This design was run with modified .lib files in place of the original ASAP7 PDK's. Gate delays, capacitances and power were changed (see the excerpt below), so these are not the results of the original ASAP7. The PDK's .lef, .gds and wire RC files are unchanged.

**src/rtl/aurora_link_activity_monitor.sv**
```systemverilog
// Qualifies Aurora link status and stretches FIFO strobes into slow LED-friendly activity signals.
// Define AURORA_SOFT_ERR_COUNT_EN to build the saturating soft-error counter.
module aurora_link_activity_monitor #(
  parameter int LANES          = 1,
  parameter int QUAL_CYCLES    = 1024,
  parameter int STRETCH_CYCLES = 16,
  parameter int HOLD_CYCLES    = 4096,
  parameter int ERR_W          = 16
) (
  input  logic             clk,
  input  logic             rst,
  input  logic             channel_up,
  input  logic [LANES-1:0] lane_up,
  input  logic             hard_err,
  input  logic             soft_err,
  input  logic             fifo_wr_en,
  input  logic             fifo_rd_en,
  input  logic             err_clr,
  output logic             rdy,
  output logic             wr_act,
  output logic             rd_act,
  output logic [1:0]       link_state,
  output logic [ERR_W-1:0] soft_err_cnt
);

  localparam int QW = $clog2(QUAL_CYCLES);
  localparam int HW = $clog2(HOLD_CYCLES);
  localparam int SW = $clog2(STRETCH_CYCLES + 1);
  localparam logic [QW-1:0] QUAL_LAST    = QW'(QUAL_CYCLES - 1);
  localparam logic [HW-1:0] HOLD_LAST    = HW'(HOLD_CYCLES - 1);
  localparam logic [SW-1:0] STRETCH_LOAD = SW'(STRETCH_CYCLES);

  typedef enum logic [1:0] {
    S_DOWN     = 2'b00,
    S_QUALIFY  = 2'b01,
    S_UP       = 2'b10,
    S_ERR_HOLD = 2'b11
  } state_t;

  state_t           state, state_nx;
  logic [QW-1:0]    qual_cnt, qual_cnt_nx;
  logic [HW-1:0]    hold_cnt, hold_cnt_nx;
  logic [SW-1:0]    wr_cnt, wr_cnt_nx, rd_cnt, rd_cnt_nx;
  logic             channel_up_m, channel_up_s;
  logic             hard_err_m, hard_err_s;
  logic             soft_err_m, soft_err_s;
  logic [LANES-1:0] lane_up_m, lane_up_s;
  logic             link_ok;

  // Two-flop synchronisers for everything coming from the Aurora clock domain.
  always_ff @(posedge clk) begin
    if (rst) begin
      channel_up_m <= 1'b0;
      channel_up_s <= 1'b0;
      lane_up_m    <= '0;
      lane_up_s    <= '0;
      hard_err_m   <= 1'b0;
      hard_err_s   <= 1'b0;
      soft_err_m   <= 1'b0;
      soft_err_s   <= 1'b0;
    end else begin
      channel_up_m <= channel_up;
      channel_up_s <= channel_up_m;
      lane_up_m    <= lane_up;
      lane_up_s    <= lane_up_m;
      hard_err_m   <= hard_err;
      hard_err_s   <= hard_err_m;
      soft_err_m   <= soft_err;
      soft_err_s   <= soft_err_m;
    end
  end

  assign link_ok = channel_up_s & (&lane_up_s);

  always_comb begin
    state_nx    = state;
    qual_cnt_nx = qual_cnt;
    hold_cnt_nx = hold_cnt;
    case (state)
      S_DOWN: begin
        if (link_ok) begin
          state_nx    = S_QUALIFY;
          qual_cnt_nx = '0;
        end
      end
      S_QUALIFY: begin
        if (hard_err_s || !link_ok) state_nx = S_DOWN;
        else if (qual_cnt == QUAL_LAST) state_nx = S_UP;
        else qual_cnt_nx = qual_cnt + 1'b1;
      end
      S_UP: begin
        if (hard_err_s) begin
          state_nx    = S_ERR_HOLD;
          hold_cnt_nx = '0;
        end else if (!link_ok) begin
          state_nx = S_DOWN;
        end
      end
      S_ERR_HOLD: begin
        // A fresh hard error restarts the whole hold-off window.
        if (hard_err_s) hold_cnt_nx = '0;
        else if (hold_cnt == HOLD_LAST) state_nx = S_DOWN;
        else hold_cnt_nx = hold_cnt + 1'b1;
      end
      default: state_nx = S_DOWN;
    endcase
  end

  // Strobes only count while qualified; losing rdy clears any stretch in progress.
  always_comb begin
    wr_cnt_nx = wr_cnt;
    rd_cnt_nx = rd_cnt;
    if (!rdy) wr_cnt_nx = '0;
    else if (fifo_wr_en) wr_cnt_nx = STRETCH_LOAD;
    else if (wr_cnt != '0) wr_cnt_nx = wr_cnt - 1'b1;
    if (!rdy) rd_cnt_nx = '0;
    else if (fifo_rd_en) rd_cnt_nx = STRETCH_LOAD;
    else if (rd_cnt != '0) rd_cnt_nx = rd_cnt - 1'b1;
  end

  always_ff @(posedge clk) begin
    if (rst) begin
      state    <= S_DOWN;
      qual_cnt <= '0;
      hold_cnt <= '0;
      rdy      <= 1'b0;
      wr_cnt   <= '0;
      rd_cnt   <= '0;
      wr_act   <= 1'b0;
      rd_act   <= 1'b0;
    end else begin
      state    <= state_nx;
      qual_cnt <= qual_cnt_nx;
      hold_cnt <= hold_cnt_nx;
      rdy      <= (state_nx == S_UP);
      wr_cnt   <= wr_cnt_nx;
      rd_cnt   <= rd_cnt_nx;
      wr_act   <= (wr_cnt_nx != '0);
      rd_act   <= (rd_cnt_nx != '0);
    end
  end

  assign link_state = state;

`ifdef AURORA_SOFT_ERR_COUNT_EN
  logic soft_err_d;

  // Count rising edges of the synchronised soft error; clear wins over a coincident increment.
  always_ff @(posedge clk) begin
    if (rst) begin
      soft_err_d   <= 1'b0;
      soft_err_cnt <= '0;
    end else begin
      soft_err_d <= soft_err_s;
      if (err_clr) soft_err_cnt <= '0;
      else if (soft_err_s && !soft_err_d && !(&soft_err_cnt)) soft_err_cnt <= soft_err_cnt + 1'b1;
    end
  end
`else
  logic unused_soft;
  assign unused_soft  = soft_err_s ^ err_clr;
  assign soft_err_cnt = '0;
`endif

endmodule

```
**config.mk**
```make
export PLATFORM = asap7
export DESIGN_NAME = aurora_link_activity_monitor
export DESIGN_NICKNAME = d
export VERILOG_FILES = /design/src/rtl/aurora_link_activity_monitor.sv
export SDC_FILE = /design/constraint.sdc
export NUM_CORES = 1
export LEC_CHECK = 0
export BUFFER_PORTS_ARGS = -buffer_cell BUFx3_ASAP7_75t_R
export CORE_ASPECT_RATIO = 1.25
export CORE_MARGIN = 0.75
export CORE_UTILIZATION = 59
export CORNER = WC
export CTS_CLUSTER_SIZE = 8
export DETAILED_ROUTE_END_ITERATION = 10
export PLACE_DENSITY = 0.86
export SYNTH_ARGS = -nofsm -noshare
export SYNTH_HDL_FRONTEND = slang
export SYNTH_SLANG_ARGS = --single-unit
export WC_NLDM_LIB_FILES = /design/modified/asap7sc7p5t_AO_RVT_SS_nldm_211120.lib /design/modified/asap7sc7p5t_INVBUF_RVT_SS_nldm_220122.lib /design/modified/asap7sc7p5t_OA_RVT_SS_nldm_211120.lib /design/modified/asap7sc7p5t_SIMPLE_RVT_SS_nldm_211120.lib /design/modified/asap7sc7p5t_SEQ_RVT_SS_nldm_220123.lib
```
**constraint.sdc**
```tcl
# times in ps, capacitances in fF
create_clock -name clk -period 590 [get_ports clk]
set_clock_uncertainty 20 [all_clocks]
set_input_delay 59 -clock clk [delete_from_list [all_inputs] [get_ports clk]]
set_output_delay 59 -clock clk [all_outputs]
set_load 2 [all_outputs]
```
**asap7_excerpts/config.mk**
```make
# From asap7/config.mk (excerpt)
# The design's config.mk overrides what is set with ?=.
export DONT_USE_CELLS          = *x1p*_ASAP7* *xp*_ASAP7*
export DONT_USE_CELLS          += SDF* ICG*
export IO_PLACER_H             ?= M4
export IO_PLACER_V             ?= M5
export MIN_ROUTING_LAYER       ?= M2
export MIN_CLK_ROUTING_LAYER   ?= M4
export MAX_ROUTING_LAYER       ?= M7
```
**asap7_excerpts/tech.lef**
```lef
# From asap7/lef/asap7_tech_1x_201209.lef (excerpt)
LAYER M1
  TYPE ROUTING ;
  DIRECTION VERTICAL ;
  PITCH 0.036 ;
  WIDTH 0.018 ;
END M1
LAYER M2
  TYPE ROUTING ;
  DIRECTION HORIZONTAL ;
  WIDTH 0.018 ;
  PITCH 0.045 0.036 ;
END M2
LAYER M3
  TYPE ROUTING ;
  DIRECTION VERTICAL ;
  PITCH 0.036 ;
  WIDTH 0.018 ;
END M3
LAYER M4
  TYPE ROUTING ;
  DIRECTION HORIZONTAL ;
  PITCH 0.048 ;
  WIDTH 0.024 ;
END M4
LAYER M5
  TYPE ROUTING ;
  DIRECTION VERTICAL ;
  PITCH 0.048 ;
  WIDTH 0.024 ;
END M5
LAYER M6
  TYPE ROUTING ;
  DIRECTION HORIZONTAL ;
  PITCH 0.064 ;
  WIDTH 0.032 ;
END M6
LAYER M7
  TYPE ROUTING ;
  DIRECTION VERTICAL ;
  PITCH 0.064 ;
  WIDTH 0.032 ;
  TYPE ROUTING ;
  DIRECTION VERTICAL ;
END M7
# From asap7/lef/asap7sc7p5t_28_R_1x_220121a.lef (excerpt)
SITE asap7sc7p5t
  CLASS CORE ;
  SIZE 0.054 BY 0.270 ;
END asap7sc7p5t
```
**asap7_excerpts/setRC.tcl**
```tcl
# From asap7/setRC.tcl (excerpt)
# Resistance in kohm and capacitance in fF, per um of wire. Final timing uses extracted values instead.
set_layer_rc -layer M2 -resistance 4.62311E-02 -capacitance 1.84542E-01
set_layer_rc -layer M3 -resistance 3.63251E-02 -capacitance 1.53955E-01
set_layer_rc -layer M4 -resistance 2.03083E-02 -capacitance 1.89434E-01
set_layer_rc -layer M5 -resistance 1.93005E-02 -capacitance 1.71593E-01
set_layer_rc -layer M6 -resistance 1.18619E-02 -capacitance 1.76146E-01
set_layer_rc -layer M7 -resistance 1.25311E-02 -capacitance 1.47030E-01
set_wire_rc -signal -resistance 3.23151E-02 -capacitance 1.73323E-01
set_wire_rc -clock -resistance 5.13971E-02 -capacitance 1.44549E-01
```
**asap7_excerpts/modified/cells.lib**
```liberty
/* Modified .lib (not the original ASAP7 values) */
/* An excerpt, not the whole library; the values are the modified ones that the flow read. It holds,
   for a selection of cell families, the type with the most total area after synthesis of the first
   run. Some cells of the worst setup path after synthesis of the first run are included. Some of
   that path's arcs have their delay table, with only the index points near the path's slews and
   loads. Further tables are examples, with their first few index points only. Units and nominal
   conditions, the same in each file, are given once. Other cells, attributes and tables are
   omitted. */
/* /design/modified/asap7sc7p5t_AO_RVT_SS_nldm_211120.lib (modified) */
library (asap7sc7p5t_AO_RVT_SS_nldm_211120) {
  delay_model : table_lookup;
  capacitive_load_unit (1,ff);
  leakage_power_unit : "1pW";
  time_unit : "1ps";
  voltage_unit : "1V";
  nom_voltage : 0.63;
  lu_table_template (delay_template_7x7_x1) {
    variable_1 : input_net_transition;
    variable_2 : total_output_net_capacitance;
  }
  cell (AO221x1_ASAP7_75t_R) {
    area : 0.1458;
    leakage_power () {
      value : 3959.26;
    }
    pin (Y) {
      direction : output;
      function : "(A1 * A2) + (B1 * B2) + (C)";
      timing () {
        related_pin : "A1";
        timing_sense : positive_unate;
        timing_type : combinational;
        cell_rise (delay_template_7x7_x1) {
          index_1 ("5, 10");
          index_2 ("0.72, 1.44");
          values ( \
            "35.2702, 40.8019", \
            "36.6495, 42.1934" \
          );
        }
      }
    }
    pin (A1) {
      direction : input;
      capacitance : 0.42404;
    }
    pin (A2) {
      direction : input;
      capacitance : 0.392528;
    }
    pin (B1) {
      direction : input;
      capacitance : 0.469146;
    }
    pin (B2) {
      direction : input;
      capacitance : 0.437529;
    }
    pin (C) {
      direction : input;
      capacitance : 0.434458;
    }
  }
}
/* /design/modified/asap7sc7p5t_INVBUF_RVT_SS_nldm_220122.lib (modified) */
library (asap7sc7p5t_INVBUF_RVT_SS_nldm_211120) {
  lu_table_template (delay_template_7x7_x1) {
    variable_1 : input_net_transition;
    variable_2 : total_output_net_capacitance;
  }
  power_lut_template (power_template_7x7_x1) {
    variable_1 : input_transition_time;
    variable_2 : total_output_net_capacitance;
  }
  cell (BUFx2_ASAP7_75t_R) {
    area : 0.0729;
    leakage_power () {
      value : 2470.53;
    }
    pin (Y) {
      direction : output;
      function : "A";
      internal_power () {
        related_pin : "A";
        rise_power (power_template_7x7_x1) {
          index_1 ("5, 10, 20");
          index_2 ("1.44, 2.88, 5.76");
          values ( \
            "0.225941, 0.236232, 0.244286", \
            "0.222818, 0.232764, 0.240903", \
            "0.215945, 0.224374, 0.232967" \
          );
        }
      }
    }
    pin (A) {
      direction : input;
      capacitance : 0.52676;
    }
  }
  cell (BUFx6f_ASAP7_75t_R) {
    area : 0.1458;
    pin (Y) {
      direction : output;
      function : "A";
      timing () {
        related_pin : "A";
        timing_sense : positive_unate;
        timing_type : combinational;
        cell_fall (delay_template_7x7_x1) {
          index_1 ("20, 40, 80");
          index_2 ("2.88, 5.76, 11.52");
          values ( \
            "37.1626, 41.5283, 48.8111", \
            "46.0386, 50.4341, 57.6787", \
            "59.1087, 63.8347, 71.5117" \
          );
        }
      }
    }
    pin (A) {
      direction : input;
      capacitance : 1.16401;
    }
  }
  cell (INVx1_ASAP7_75t_R) {
    area : 0.04374;
    leakage_power () {
      value : 2036.62;
    }
    pin (Y) {
      direction : output;
      function : "!A";
      timing () {
        related_pin : "A";
        timing_sense : negative_unate;
        timing_type : combinational;
        cell_rise (delay_template_7x7_x1) {
          index_1 ("5, 10");
          index_2 ("0.72, 1.44");
          values ( \
            "10.4328, 15.3545", \
            "12.2908, 17.2464" \
          );
        }
      }
    }
    pin (A) {
      direction : input;
      capacitance : 0.729245;
    }
  }
}
/* /design/modified/asap7sc7p5t_OA_RVT_SS_nldm_211120.lib (modified) */
library (asap7sc7p5t_OA_RVT_SS_nldm_211120) {
  lu_table_template (delay_template_7x7_x1) {
    variable_1 : input_net_transition;
    variable_2 : total_output_net_capacitance;
  }
  cell (OA21x2_ASAP7_75t_R) {
    area : 0.10206;
    leakage_power () {
      value : 4267.61;
    }
    pin (Y) {
      direction : output;
      function : "(A1 * B) + (A2 * B)";
    }
    pin (A1) {
      direction : input;
      capacitance : 0.651516;
    }
    pin (A2) {
      direction : input;
      capacitance : 0.689513;
    }
    pin (B) {
      direction : input;
      capacitance : 0.675142;
    }
  }
  cell (OAI21x1_ASAP7_75t_R) {
    area : 0.11664;
    pin (Y) {
      direction : output;
      function : "(!A1 * !A2) + (!B)";
      timing () {
        related_pin : "A1";
        timing_sense : negative_unate;
        timing_type : combinational;
        cell_rise (delay_template_7x7_x1) {
          index_1 ("10, 20, 40");
          index_2 ("0.72, 1.44, 2.88");
          values ( \
            "21.1493, 27.1064, 38.9784", \
            "25.022, 30.994, 42.8878", \
            "31.8614, 38.9498, 50.7154" \
          );
        }
      }
    }
    pin (A1) {
      direction : input;
      capacitance : 1.30586;
    }
    pin (A2) {
      direction : input;
      capacitance : 1.11045;
    }
    pin (B) {
      direction : input;
      capacitance : 1.4828;
    }
  }
}
/* /design/modified/asap7sc7p5t_SIMPLE_RVT_SS_nldm_211120.lib (modified) */
library (asap7sc7p5t_SIMPLE_RVT_SS_nldm_211120) {
  lu_table_template (delay_template_7x7_x1) {
    variable_1 : input_net_transition;
    variable_2 : total_output_net_capacitance;
  }
  power_lut_template (power_template_7x7_x1) {
    variable_1 : input_transition_time;
    variable_2 : total_output_net_capacitance;
  }
  cell (AND2x2_ASAP7_75t_R) {
    area : 0.08748;
    leakage_power () {
      value : 6368.86;
    }
    pin (Y) {
      direction : output;
      function : "(A * B)";
    }
    pin (A) {
      direction : input;
      capacitance : 0.425121;
    }
    pin (B) {
      direction : input;
      capacitance : 0.465869;
    }
  }
  cell (AND4x2_ASAP7_75t_R) {
    area : 0.11664;
    pin (Y) {
      direction : output;
      function : "(A * B * C * D)";
      timing () {
        related_pin : "D";
        timing_sense : positive_unate;
        timing_type : combinational;
        cell_rise (delay_template_7x7_x1) {
          index_1 ("20, 40");
          index_2 ("1.44, 2.88");
          values ( \
            "77.9967, 88.4222", \
            "82.7924, 93.2395" \
          );
        }
      }
    }
    pin (A) {
      direction : input;
      capacitance : 0.524322;
    }
    pin (B) {
      direction : input;
      capacitance : 0.484638;
    }
    pin (C) {
      direction : input;
      capacitance : 0.48119;
    }
    pin (D) {
      direction : input;
      capacitance : 0.49798;
    }
  }
  cell (NAND2x1_ASAP7_75t_R) {
    area : 0.08748;
    leakage_power () {
      value : 2468.16;
    }
    pin (Y) {
      direction : output;
      function : "(!A) + (!B)";
      timing () {
        related_pin : "A";
        timing_sense : negative_unate;
        timing_type : combinational;
        cell_rise (delay_template_7x7_x1) {
          index_1 ("5, 10");
          index_2 ("0.72, 1.44");
          values ( \
            "20.6818, 27.2397", \
            "22.9535, 29.5678" \
          );
        }
      }
    }
    pin (A) {
      direction : input;
      capacitance : 1.07288;
    }
    pin (B) {
      direction : input;
      capacitance : 1.07236;
    }
  }
  cell (NOR2x1_ASAP7_75t_R) {
    area : 0.08748;
    leakage_power () {
      value : 2177.57;
    }
    pin (Y) {
      direction : output;
      function : "(!A * !B)";
      timing () {
        related_pin : "A";
        timing_sense : negative_unate;
        timing_type : combinational;
        cell_rise (delay_template_7x7_x1) {
          index_1 ("5, 10, 20");
          index_2 ("0.72, 1.44, 2.88");
          values ( \
            "22.5904, 30.1236, 45.0255", \
            "25.2344, 32.8235, 47.7866", \
            "29.8116, 37.4573, 52.5115" \
          );
        }
      }
      internal_power () {
        related_pin : "B";
        rise_power (power_template_7x7_x1) {
          index_1 ("5, 10, 20");
          index_2 ("0.72, 1.44, 2.88");
          values ( \
            "0.229201, 0.232536, 0.234368", \
            "0.223055, 0.227057, 0.230404", \
            "0.218098, 0.221353, 0.22635" \
          );
        }
      }
    }
    pin (A) {
      direction : input;
      capacitance : 0.968411;
    }
    pin (B) {
      direction : input;
      capacitance : 0.984324;
    }
  }
  cell (OR3x1_ASAP7_75t_R) {
    area : 0.08748;
    leakage_power () {
      value : 1742.52;
    }
    pin (Y) {
      direction : output;
      function : "(A) + (B) + (C)";
    }
    pin (A) {
      direction : input;
      capacitance : 0.488769;
    }
    pin (B) {
      direction : input;
      capacitance : 0.454704;
    }
    pin (C) {
      direction : input;
      capacitance : 0.455167;
    }
  }
  cell (OR4x1_ASAP7_75t_R) {
    area : 0.10206;
    pin (Y) {
      direction : output;
      function : "(A) + (B) + (C) + (D)";
      timing () {
        related_pin : "C";
        timing_sense : positive_unate;
        timing_type : combinational;
        cell_fall (delay_template_7x7_x1) {
          index_1 ("20, 40, 80");
          index_2 ("0.72, 1.44");
          values ( \
            "68.6797, 76.0589", \
            "72.7246, 80.098", \
            "80.22, 87.7149" \
          );
        }
      }
    }
    pin (A) {
      direction : input;
      capacitance : 0.493049;
    }
    pin (B) {
      direction : input;
      capacitance : 0.453793;
    }
    pin (C) {
      direction : input;
      capacitance : 0.450209;
    }
    pin (D) {
      direction : input;
      capacitance : 0.467202;
    }
  }
  cell (TIELOx1_ASAP7_75t_R) {
    area : 0.04374;
    leakage_power () {
      value : 2.75286;
    }
    pin (L) {
      direction : output;
      function : "0";
    }
  }
  cell (XNOR2x2_ASAP7_75t_R) {
    area : 0.16038;
    leakage_power () {
      value : 9446.28;
    }
    pin (Y) {
      direction : output;
      function : "(A * B) + (!A * !B)";
      timing () {
        related_pin : "A";
        timing_sense : positive_unate;
        timing_type : combinational;
        when : "B";
        cell_rise (delay_template_7x7_x1) {
          index_1 ("5, 10, 20");
          index_2 ("1.44, 2.88");
          values ( \
            "43.505, 51.5338", \
            "45.3105, 53.3421", \
            "48.8689, 56.8859" \
          );
        }
      }
    }
    pin (A) {
      direction : input;
      capacitance : 1.20894;
    }
    pin (B) {
      direction : input;
      capacitance : 1.15078;
    }
  }
}
/* /design/modified/asap7sc7p5t_SEQ_RVT_SS_nldm_220123.lib (modified) */
library (asap7sc7p5t_SEQ_RVT_SS_nldm_220123) {
  lu_table_template (delay_template_7x7) {
    variable_1 : input_net_transition;
    variable_2 : total_output_net_capacitance;
  }
  power_lut_template (passive_power_template_7x1) {
    variable_1 : input_transition_time;
  }
  cell (DFFHQNx1_ASAP7_75t_R) {
    area : 0.2916;
    leakage_power () {
      value : 5163.11;
    }
    pin (QN) {
      direction : output;
      function : "IQN";
      timing () {
        related_pin : "CLK";
        timing_sense : non_unate;
        timing_type : rising_edge;
        cell_fall (delay_template_7x7) {
          index_1 ("5, 10");
          index_2 ("2.88, 5.76");
          values ( \
            "101.169, 122.493", \
            "103.209, 124.54" \
          );
        }
      }
    }
    pin (CLK) {
      direction : input;
      capacitance : 0.428772;
      internal_power () {
        when : "(!D * !QN)";
        fall_power (passive_power_template_7x1) {
          index_1 ("5, 10, 20");
          values ( \
            "0.442276, 0.440215, 0.4362" \
          );
        }
      }
    }
    pin (D) {
      direction : input;
      capacitance : 0.503737;
    }
    ff (IQN,IQNN) {
      clocked_on : "CLK";
      next_state : "!D";
    }
  }
}
```
(results with the modified .lib)
### The excerpt's cells in the synthesized netlist of the first run

Instances and area:

| cell | number | area (sq um) |
|---|---|---|
| DFFHQNx1 | 43 | 12.539 |
| NOR2x1 | 26 | 2.274 |
| BUFx2 | 27 | 1.968 |
| AND2x2 | 16 | 1.400 |
| OR3x1 | 16 | 1.400 |
| AO221x1 | 9 | 1.312 |
| OA21x2 | 11 | 1.123 |
| INVx1 | 22 | 0.962 |
| OR4x1 | 8 | 0.816 |
| BUFx6f | 5 | 0.729 |
| NAND2x1 | 7 | 0.612 |
| XNOR2x2 | 2 | 0.321 |
| OAI21x1 | 2 | 0.233 |
| AND4x2 | 1 | 0.117 |
| TIELOx1 | 1 | 0.044 |
| other types (21) | 73 | 8.544 |
| all cells | 269 | 34.394 |

### Worst setup path after synthesis of the first run, arc by arc

No wires, ideal clock.

| launch | value |
|---|---|
| kind | register to register |
| clock arrival at the launching flip-flop | 0.0 ps |

Arc by arc:

| cell | timing arc | edge in and out | slew at the input (ps) | load (fF) | arc delay (ps) | output arrival (ps) |
|---|---|---|---|---|---|---|
| DFFHQNx1 | CLK -> QN | rise -> fall | 0.0 | 3.56 | 104.2 | 104.2 |
| OR4x1 | C -> Y | fall -> fall | 68.7 | 1.16 | 82.7 | 186.9 |
| BUFx6f | A -> Y | fall -> fall | 32.6 | 6.38 | 47.9 | 234.8 |
| OR4x1 | C -> Y | fall -> fall | 23.7 | 1.16 | 74.0 | 308.8 |
| BUFx6f | A -> Y | fall -> fall | 32.8 | 6.02 | 47.6 | 356.3 |
| OAI21x1 | A1 -> Y | fall -> rise | 23.0 | 1.19 | 30.0 | 386.4 |
| AND4x2 | D -> Y | rise -> rise | 39.7 | 0.50 | 75.9 | 462.3 |

| at the end point | value |
|---|---|
| arrival | 462.3 ps |
| required time | 536.5 ps |
| path slack | 74.2 ps |

(results with the modified .lib)
==> summary.txt, run 1 <==
Worst setup path
  – CP cell instances: OR4x1 -> OR4x1 -> OAI21x1 -> AND4x2
  – Largest stage delay, worst path: about 130 ps
  – CP Max Fanout: 8
  – CP top delay family: simple AND/OR/NAND/NOR gates
  – CP Launch Type: flop
  – Data arrival, critical path: between 600 and 700 ps
  – Critical Path RT: ~660 ps
  – Crit path kind: flop to flop
  – Worst path most repeated cell: OR4x1
  – CP Buf/Inv Count: 0
  – Critical-path top delay cell: DFFHQNx1
  – CP Capture Type: flop

Logic synthesis
  – Most used DFF post-synth: DFFHQNx1
  – Synth top cells by count: 43 x DFFHQNx1, 27 x BUFx2, 26 x NOR2x1
  – Async S/R FF share, synth: 0
  – Avg Inst Size Synth: 0.128 um2
  – Sequential cell area fraction in the yosys report: 0.365
  – Ys Warns: 1
  – Synth cell types: 36
  – Synthesized cell area: about 34 um2
  – Cells after Synth: ~270
  – #FFs+latches synth: 43
  – Cell accounting for the most synthesized area: DFFHQNx1
  – Top cells by area, synth: DFFHQNx1 36%, NOR2x1 6.6%, BUFx2 5.7%, AND2x2 4.1%, OR3x1 4.1%
  – Count leader, synth: DFFHQNx1
  – Synth top area share: 0.365

Timing
  – Worst-margin pin slew: between 150 and 200 ps
  – Unrepaired setup endpoints after global routing: no
  – Period utilization: 0.908
  – Fin. max-slew vios: 0
  – Max transition margin: 0.503
  – Hold Vio Cnt, Final: 0
  – Final hold slack: about 20 ps
  – Setup_tns: 0 ps
  – Peak Freq: 1.87 GHz
  – Final critical-path required period: 536 ps
  – Final setup fails: 0

Routing
  – M4 Wirelength: approximately 35 um
  – WL/cell: approximately 1.4 um
  – Post-route DRC: 0
  – Via/cell ratio: ~6.6
  – Wl on M2: just under 200 um
  – WL final: around 490 um
  – M3 Wirelength: 241 um
  – Drt first pass iters: 3
  – DR vias: 2292
  – Post-route ant nets: 0
  – DR iter-0 viols: 37

Clock tree
  – Num Clock Sinks: between 40 and 50
  – Num CTS Buffers: 5
  – Clock Latency Late Sink: between 100 and 150 ps
  – TritonCTS clock tree: done
  – CTS Buffer Depth: 2
  – CTS H-tree depth: 2
  – Setup Buffers After CTS: 0
  – CTS root buffer: BUFx2
  – Clk slew on worst S/H paths: 91 ps

Power and ir drop
  – VDD IR-drop max: 1.05 mV
  – Pwr dens: roughly 3000 nW/um2
  – Pleak: 866 nW
  – Power, Total: ~110 uW

Finish
  – Fin cells: approximately 350
  – Fillers: about 320
  – Area added between synthesis and finish: 6.32%
  – Fin util: 0.642
  – # nets final: a little under 300
  – # diodes: 0
  – Share of post-route cells with drive strength above 1: 0.302

Run
  – Max-cap viol count: 0

Outcome
  – Status: completed

Floorplan
  – Die Ht: 10.0 um
  – IO Count: 30
  – CORE AREA: around 57 um2
  – Die area: ~84 um2
  – Chip Width: roughly 8.3 um
  – Initial Util: 0.604
  – Row cnt: 31

Placed design
  – Port bufs: 11
  – GP Congestion: approximately 0.53
  – Post-DP HPWL: ~350 um
  – Placed Instances: roughly 330

Global route
  – GRT Util Overall: 0.0769
  – Largest net degree at the start of global routing: 16
  – Number of global-route vias before repair: about 2100
  – First-pass GRT wire length: around 850 um
  – Total gr overflow: 0

Hold path
  – Hold WC Path Type: primary input to flop
[what timing repair did]
item | in CTS | in global routing
hold buffers | 11 | 1
resized for setup | 0 | 0
hold endpoints to repair | 22 | 2
[per-stage QoR]
stage,instance area [um2],setup slack [ps]
6_report,36.6,54.4
5_1_grt,36.6,33.3
3_3_place_gp,35.1,72.3
3_5_place_dp,35.1,70.9
4_1_cts,36.5,52.6
2_1_floorplan,35.1,74.2
[sequential cells by signal, summed over array words and instances, names as in the netlist, 2 cells and up]
signal,cells
hold_cnt,12
link_state,2
qual_cnt,10
rd_cnt,5
wr_cnt,5
[report_power, final]
group / internal [mW] / switching [mW] / total, mW
registers: 0.0667 / 0.000366 / 0.0672
clock network: 0.0140 / 0.0237 / 0.0378
logic: 0.00368 / 0.00344 / 0.00779
total: 0.0844 / 0.0276 / 0.113
[logic make-up after synthesis]
logic type / after synthesis / share of synthesized area
xor+xnor: 2 / 0.00933
compound gates: 55 / 0.201
flops: 43 / 0.365
other cells: 1 / 0.00127
simple gates: 107 / 0.298
buf+inv: 61 / 0.126
[path summary, 6_finish.rpt]
check | depth (start not counted) | to | slack (ps) | startpoint
max | 4 | rdy$_SDFF_PP0_ | 54 | qual_cnt[1]$_SDFFE_PP0P_
min | 4 | hold_cnt[10]$_SDFFE_PP0P_ | 21 | rst
max reg2reg | 4 | rdy$_SDFF_PP0_ | 54 | qual_cnt[1]$_SDFFE_PP0P_
min reg2reg | 1 | qual_cnt[3]$_SDFFE_PP0P_ | 68 | qual_cnt[3]$_SDFFE_PP0P_
[layer usage]
layer / up-vias / part of all wire / track usage
M7: - / 0 / 0
M6: 0 / 0 / 0
M5: 0 / 0.033 / 0.0259
M4: 22 / 0.072 / 0.0248
M3: 105 / 0.49 / 0.155
M2: 1224 / 0.40 / 0.169
M1: 941 / - / -
[area by class of cell]
| cell class | instances | area (um2) | share of cell area |
|---|---|---|---|
| Multi-Input combinational cell | 164 | 17.5 | 0.478 |
| Inverter | 23 | 1.02 | 0.0279 |
| Sequential cell | 43 | 12.5 | 0.343 |
| Clock inverter | 3 | 0.233 | 0.00638 |
| Tap cell | 62 | 1.81 | 0.0494 |
| Clock buffer | 5 | 0.365 | 0.00997 |
| Timing Repair Buffer | 31 | 2.42 | 0.0662 |
| Tie cell | 16 | 0.700 | 0.0191 |
[worst reg2reg max path, stage by stage, from the launching register on]
cell      delay (ps)
DFFHQNx1         133
OR4x1             99
OR4x1            122
OAI21x1           55
AND4x2            86
[cells in the final DEF (no fill, tap or decap)]
cell,instances
AND2x4,1
AND4x1,4
OA31x2,1
OR3x1,16
XNOR2x2,2
NOR3x1,1
OA211x2,4
AO21x1,11
AND4x2,1
AOI211x1,3
OR5x1,2
AOI21x1,3
AOI221x1,5
AO221x1,9
OR2x2,6
OR4x2,1
INVx2,1
NOR2x1,26
AND3x1,8
AND2x2,16
OR2x4,2
OR4x1,8
NAND2x1,7
AO32x1,6
DFFHQNx1,43
OA21x2,11
INVx4,1
INVx3,2
NOR3x2,1
TIELOx1,16
BUFx2,25
OAI21x1,2
INVx1,22
BUFx3,11
AND5x1,7
(Power assumes the default switching activity.)
==> inputs of run 2 (changes only) <==
--- a/config.mk
+++ b/config.mk
@@ -8,11 +8,11 @@
 export BUFFER_PORTS_ARGS = -buffer_cell BUFx3_ASAP7_75t_R
 export CORE_ASPECT_RATIO = 1.25
 export CORE_MARGIN = 0.75
-export CORE_UTILIZATION = 59
+export CORE_UTILIZATION = 45
 export CORNER = WC
 export CTS_CLUSTER_SIZE = 8
 export DETAILED_ROUTE_END_ITERATION = 10
-export PLACE_DENSITY = 0.86
+export PLACE_DENSITY = 0.7
 export SYNTH_ARGS = -nofsm -noshare
 export SYNTH_HDL_FRONTEND = slang
 export SYNTH_SLANG_ARGS = --single-unit
(results with the modified .lib)
==> run 2 against run 1 <==
  * Wire length grew 4.1%
  * Highest routed layer unchanged
  * First-iteration DRC count increased by 54%
  * Largest cell class unchanged
  * Final cell count rose by 1.7%
  * Utilization shrank 14 points
  * Global-route usage fell by 1.5 points
  * Hold slack better by 1.1 ps
==> summary.txt, run 2 (same netlist as run 1, synthesis figures left out) <==
Timing
  – Hold Vio Cnt, Final: 0
  – Final setup fails: 0
  – Peak Freq: around 1.9 GHz
  – Setup_tns: 0 ps
  – Final critical-path required period: roughly 540 ps
  – Max transition margin: 0.444
  – Fin. max-slew vios: 0
  – Worst-margin pin slew: ~180 ps
  – Final setup margin: between 50 and 60 ps
  – Final hold slack: roughly 22 ps
  – Period utilization: 0.912
  – Unrepaired setup endpoints after global routing: no

Routing
  – Wl on M2: between 200 and 250 um
  – WL final: between 500 and 600 um
  – WL/cell: 1.44 um
  – M3 Wirelength: approximately 260 um
  – Via/cell ratio: roughly 6.4
  – M4 Wirelength: roughly 28 um
  – Drt first pass iters: 2
  – Post-route DRC: 0
  – DR iter-0 viols: 57
  – Post-route ant nets: 0
  – DR vias: 2258

Floorplan
  – Die Ht: about 11 um
  – Row cnt: 35
  – CORE AREA: about 73 um2
  – Chip Width: between 9 and 10 um
  – Initial Util: 0.468
  – Die area: between 100 and 150 um2
  – IO Count: 30

Placed design
  – Placed instance area: between 30 and 40 um2
  – GP Congestion: between 0.5 and 0.6
  – Setup WS pre-CTS: roughly 70 ps
  – Port bufs: 11
  – Post-DP HPWL: between 300 and 400 um

Worst setup path
  – Critical R2R Launch: qual_cnt[1]$_SDFFE_PP0P_
  – Data arrival, critical path: about 610 ps
  – FF-to-FF path depth: 4
  – CP Capture Type: flop
  – Crit path kind: flop to flop
  – CP Launch Type: flop
  – CP startpoint: qual_cnt[1]$_SDFFE_PP0P_
  – Setup slack, reg-to-reg: 52 ps
  – CP Max Fanout: 8
  – Critical Path RT: about 660 ps
  – R2R Path End: rdy$_SDFF_PP0_
  – Worst Setup EP: rdy$_SDFF_PP0_

Finish
  – Top reg by flops: hold_cnt
  – Fillers: roughly 400
  – FF+latch area: approximately 13 um2
  – Largest registers: hold_cnt x12, qual_cnt x10
  – Commonest cells after routing, fill and taps aside: 43 x DFFHQNx1, 26 x NOR2x1, 23 x BUFx2
  – # diodes: 0
  – Area added between synthesis and finish: 6.61%
  – Most common cell after layout, fill and taps aside: DFFHQNx1
  – Post-route design area: 36.7 um2
  – Max reg flops: 12
  – # nets final: about 290
  – Area occupied by multi-input gates: roughly 17 um2
  – Share of post-route cells with drive strength above 1: 0.297

Global route
  – Total gr overflow: 0
  – Number of global-route vias before repair: roughly 2100
  – Largest net degree at the start of global routing: 16
  – GRT Util Overall: 0.0614
  – First-pass GRT wire length: a little under 900 um

Power and ir drop
  – VDD IR-drop max: approximately 0.94 mV
  – Pleak: roughly 860 nW
  – Pwr dens: approximately 3100 nW/um2

Hold path
  – Hold WC Path Type: primary input to flop

Clock tree
  – CTS H-tree depth: 2
  – CTS root buffer: BUFx2
  – Clock Latency Late Sink: between 100 and 150 ps
  – Num CTS Buffers: 5
  – TritonCTS clock tree: done
  – Clk slew on worst S/H paths: about 86 ps
  – Num Clock Sinks: 43
  – CTS Buffer Depth: 2

Run
  – Max-cap viol count: 0

Outcome
  – Status: completed
run 2: changes by cell type in the layout (fill, tap and decap cells not counted):
cell,previous run,this run
INVx4,1,2
BUFx2,25,23
INVx3,2,1
run 2: worst min-delay path by stage:
stage                     slack [ps]  cells past startpoint                startpoint                  endpoint
final                             22                      4                  hard_err     hard_err_m$_SDFF_PP0_
after global routing              15                      4                channel_up   channel_up_m$_SDFF_PP0_
after CTS                        0.4                      4                fifo_rd_en      rd_cnt[2]$_SDFF_PP0_
after detailed placement          69                      1  qual_cnt[3]$_SDFFE_PP0P_  qual_cnt[3]$_SDFFE_PP0P_
after global placement            70                      1  qual_cnt[3]$_SDFFE_PP0P_  qual_cnt[3]$_SDFFE_PP0P_
after floorplan                   57                      1                channel_up   channel_up_m$_SDFF_PP0_
run 2: stage by stage:
stage / total power [mW] / std cells / utilization
floorplan: 0.0768 / 284 / -
global placement: 0.0760 / 334 / 0.480
detailed placement: 0.0760 / 334 / 0.480
CTS: 0.114 / 352 / 0.498
global route: 0.116 / 353 / 0.499
finish: 0.113 / 353 / 0.499
run 2: routing by layer:
layer | up-vias | share of wire | track usage
M1 | 937 | - | -
M2 | 1234 | 0.41 | 0.131
M3 | 66 | 0.50 | 0.125
M4 | 21 | 0.055 | 0.0226
M5 | 0 | 0.033 | 0.0209
M6 | 0 | 0 | 0
M7 | - | 0 | 0
run 2: what timing repair did:
item | 4_1_cts | 5_1_grt
gates resized for setup | 0 | 0
setup buffers | 0 | 0
setup endpoints to repair | 0 | 0
hold buffers | 10 | 1
hold endpoints to repair | 20 | 2
run 2: worst max-delay path, cell delays in order (launching register included):
cell      delay (ps)
DFFHQNx1         133
OR4x1            100
OR4x1            121
OAI21x1           55
AND4x2            85
run 2: power by group:
group / internal, mW / switching, mW
Sequential: 0.0667 / 0.000359
Combinational: 0.00357 / 0.00341
Clock: 0.0142 / 0.0238
Total: 0.0845 / 0.0276
run 2: layout make-up:
class,count,area share
timing repair buffer,29,0.0620
clock inverter,3,0.00676
inverter,23,0.0278
multi-input combinational,164,0.477
clock buffer,5,0.00994
tap,70,0.0557
sequential,43,0.342
tie,16,0.0191
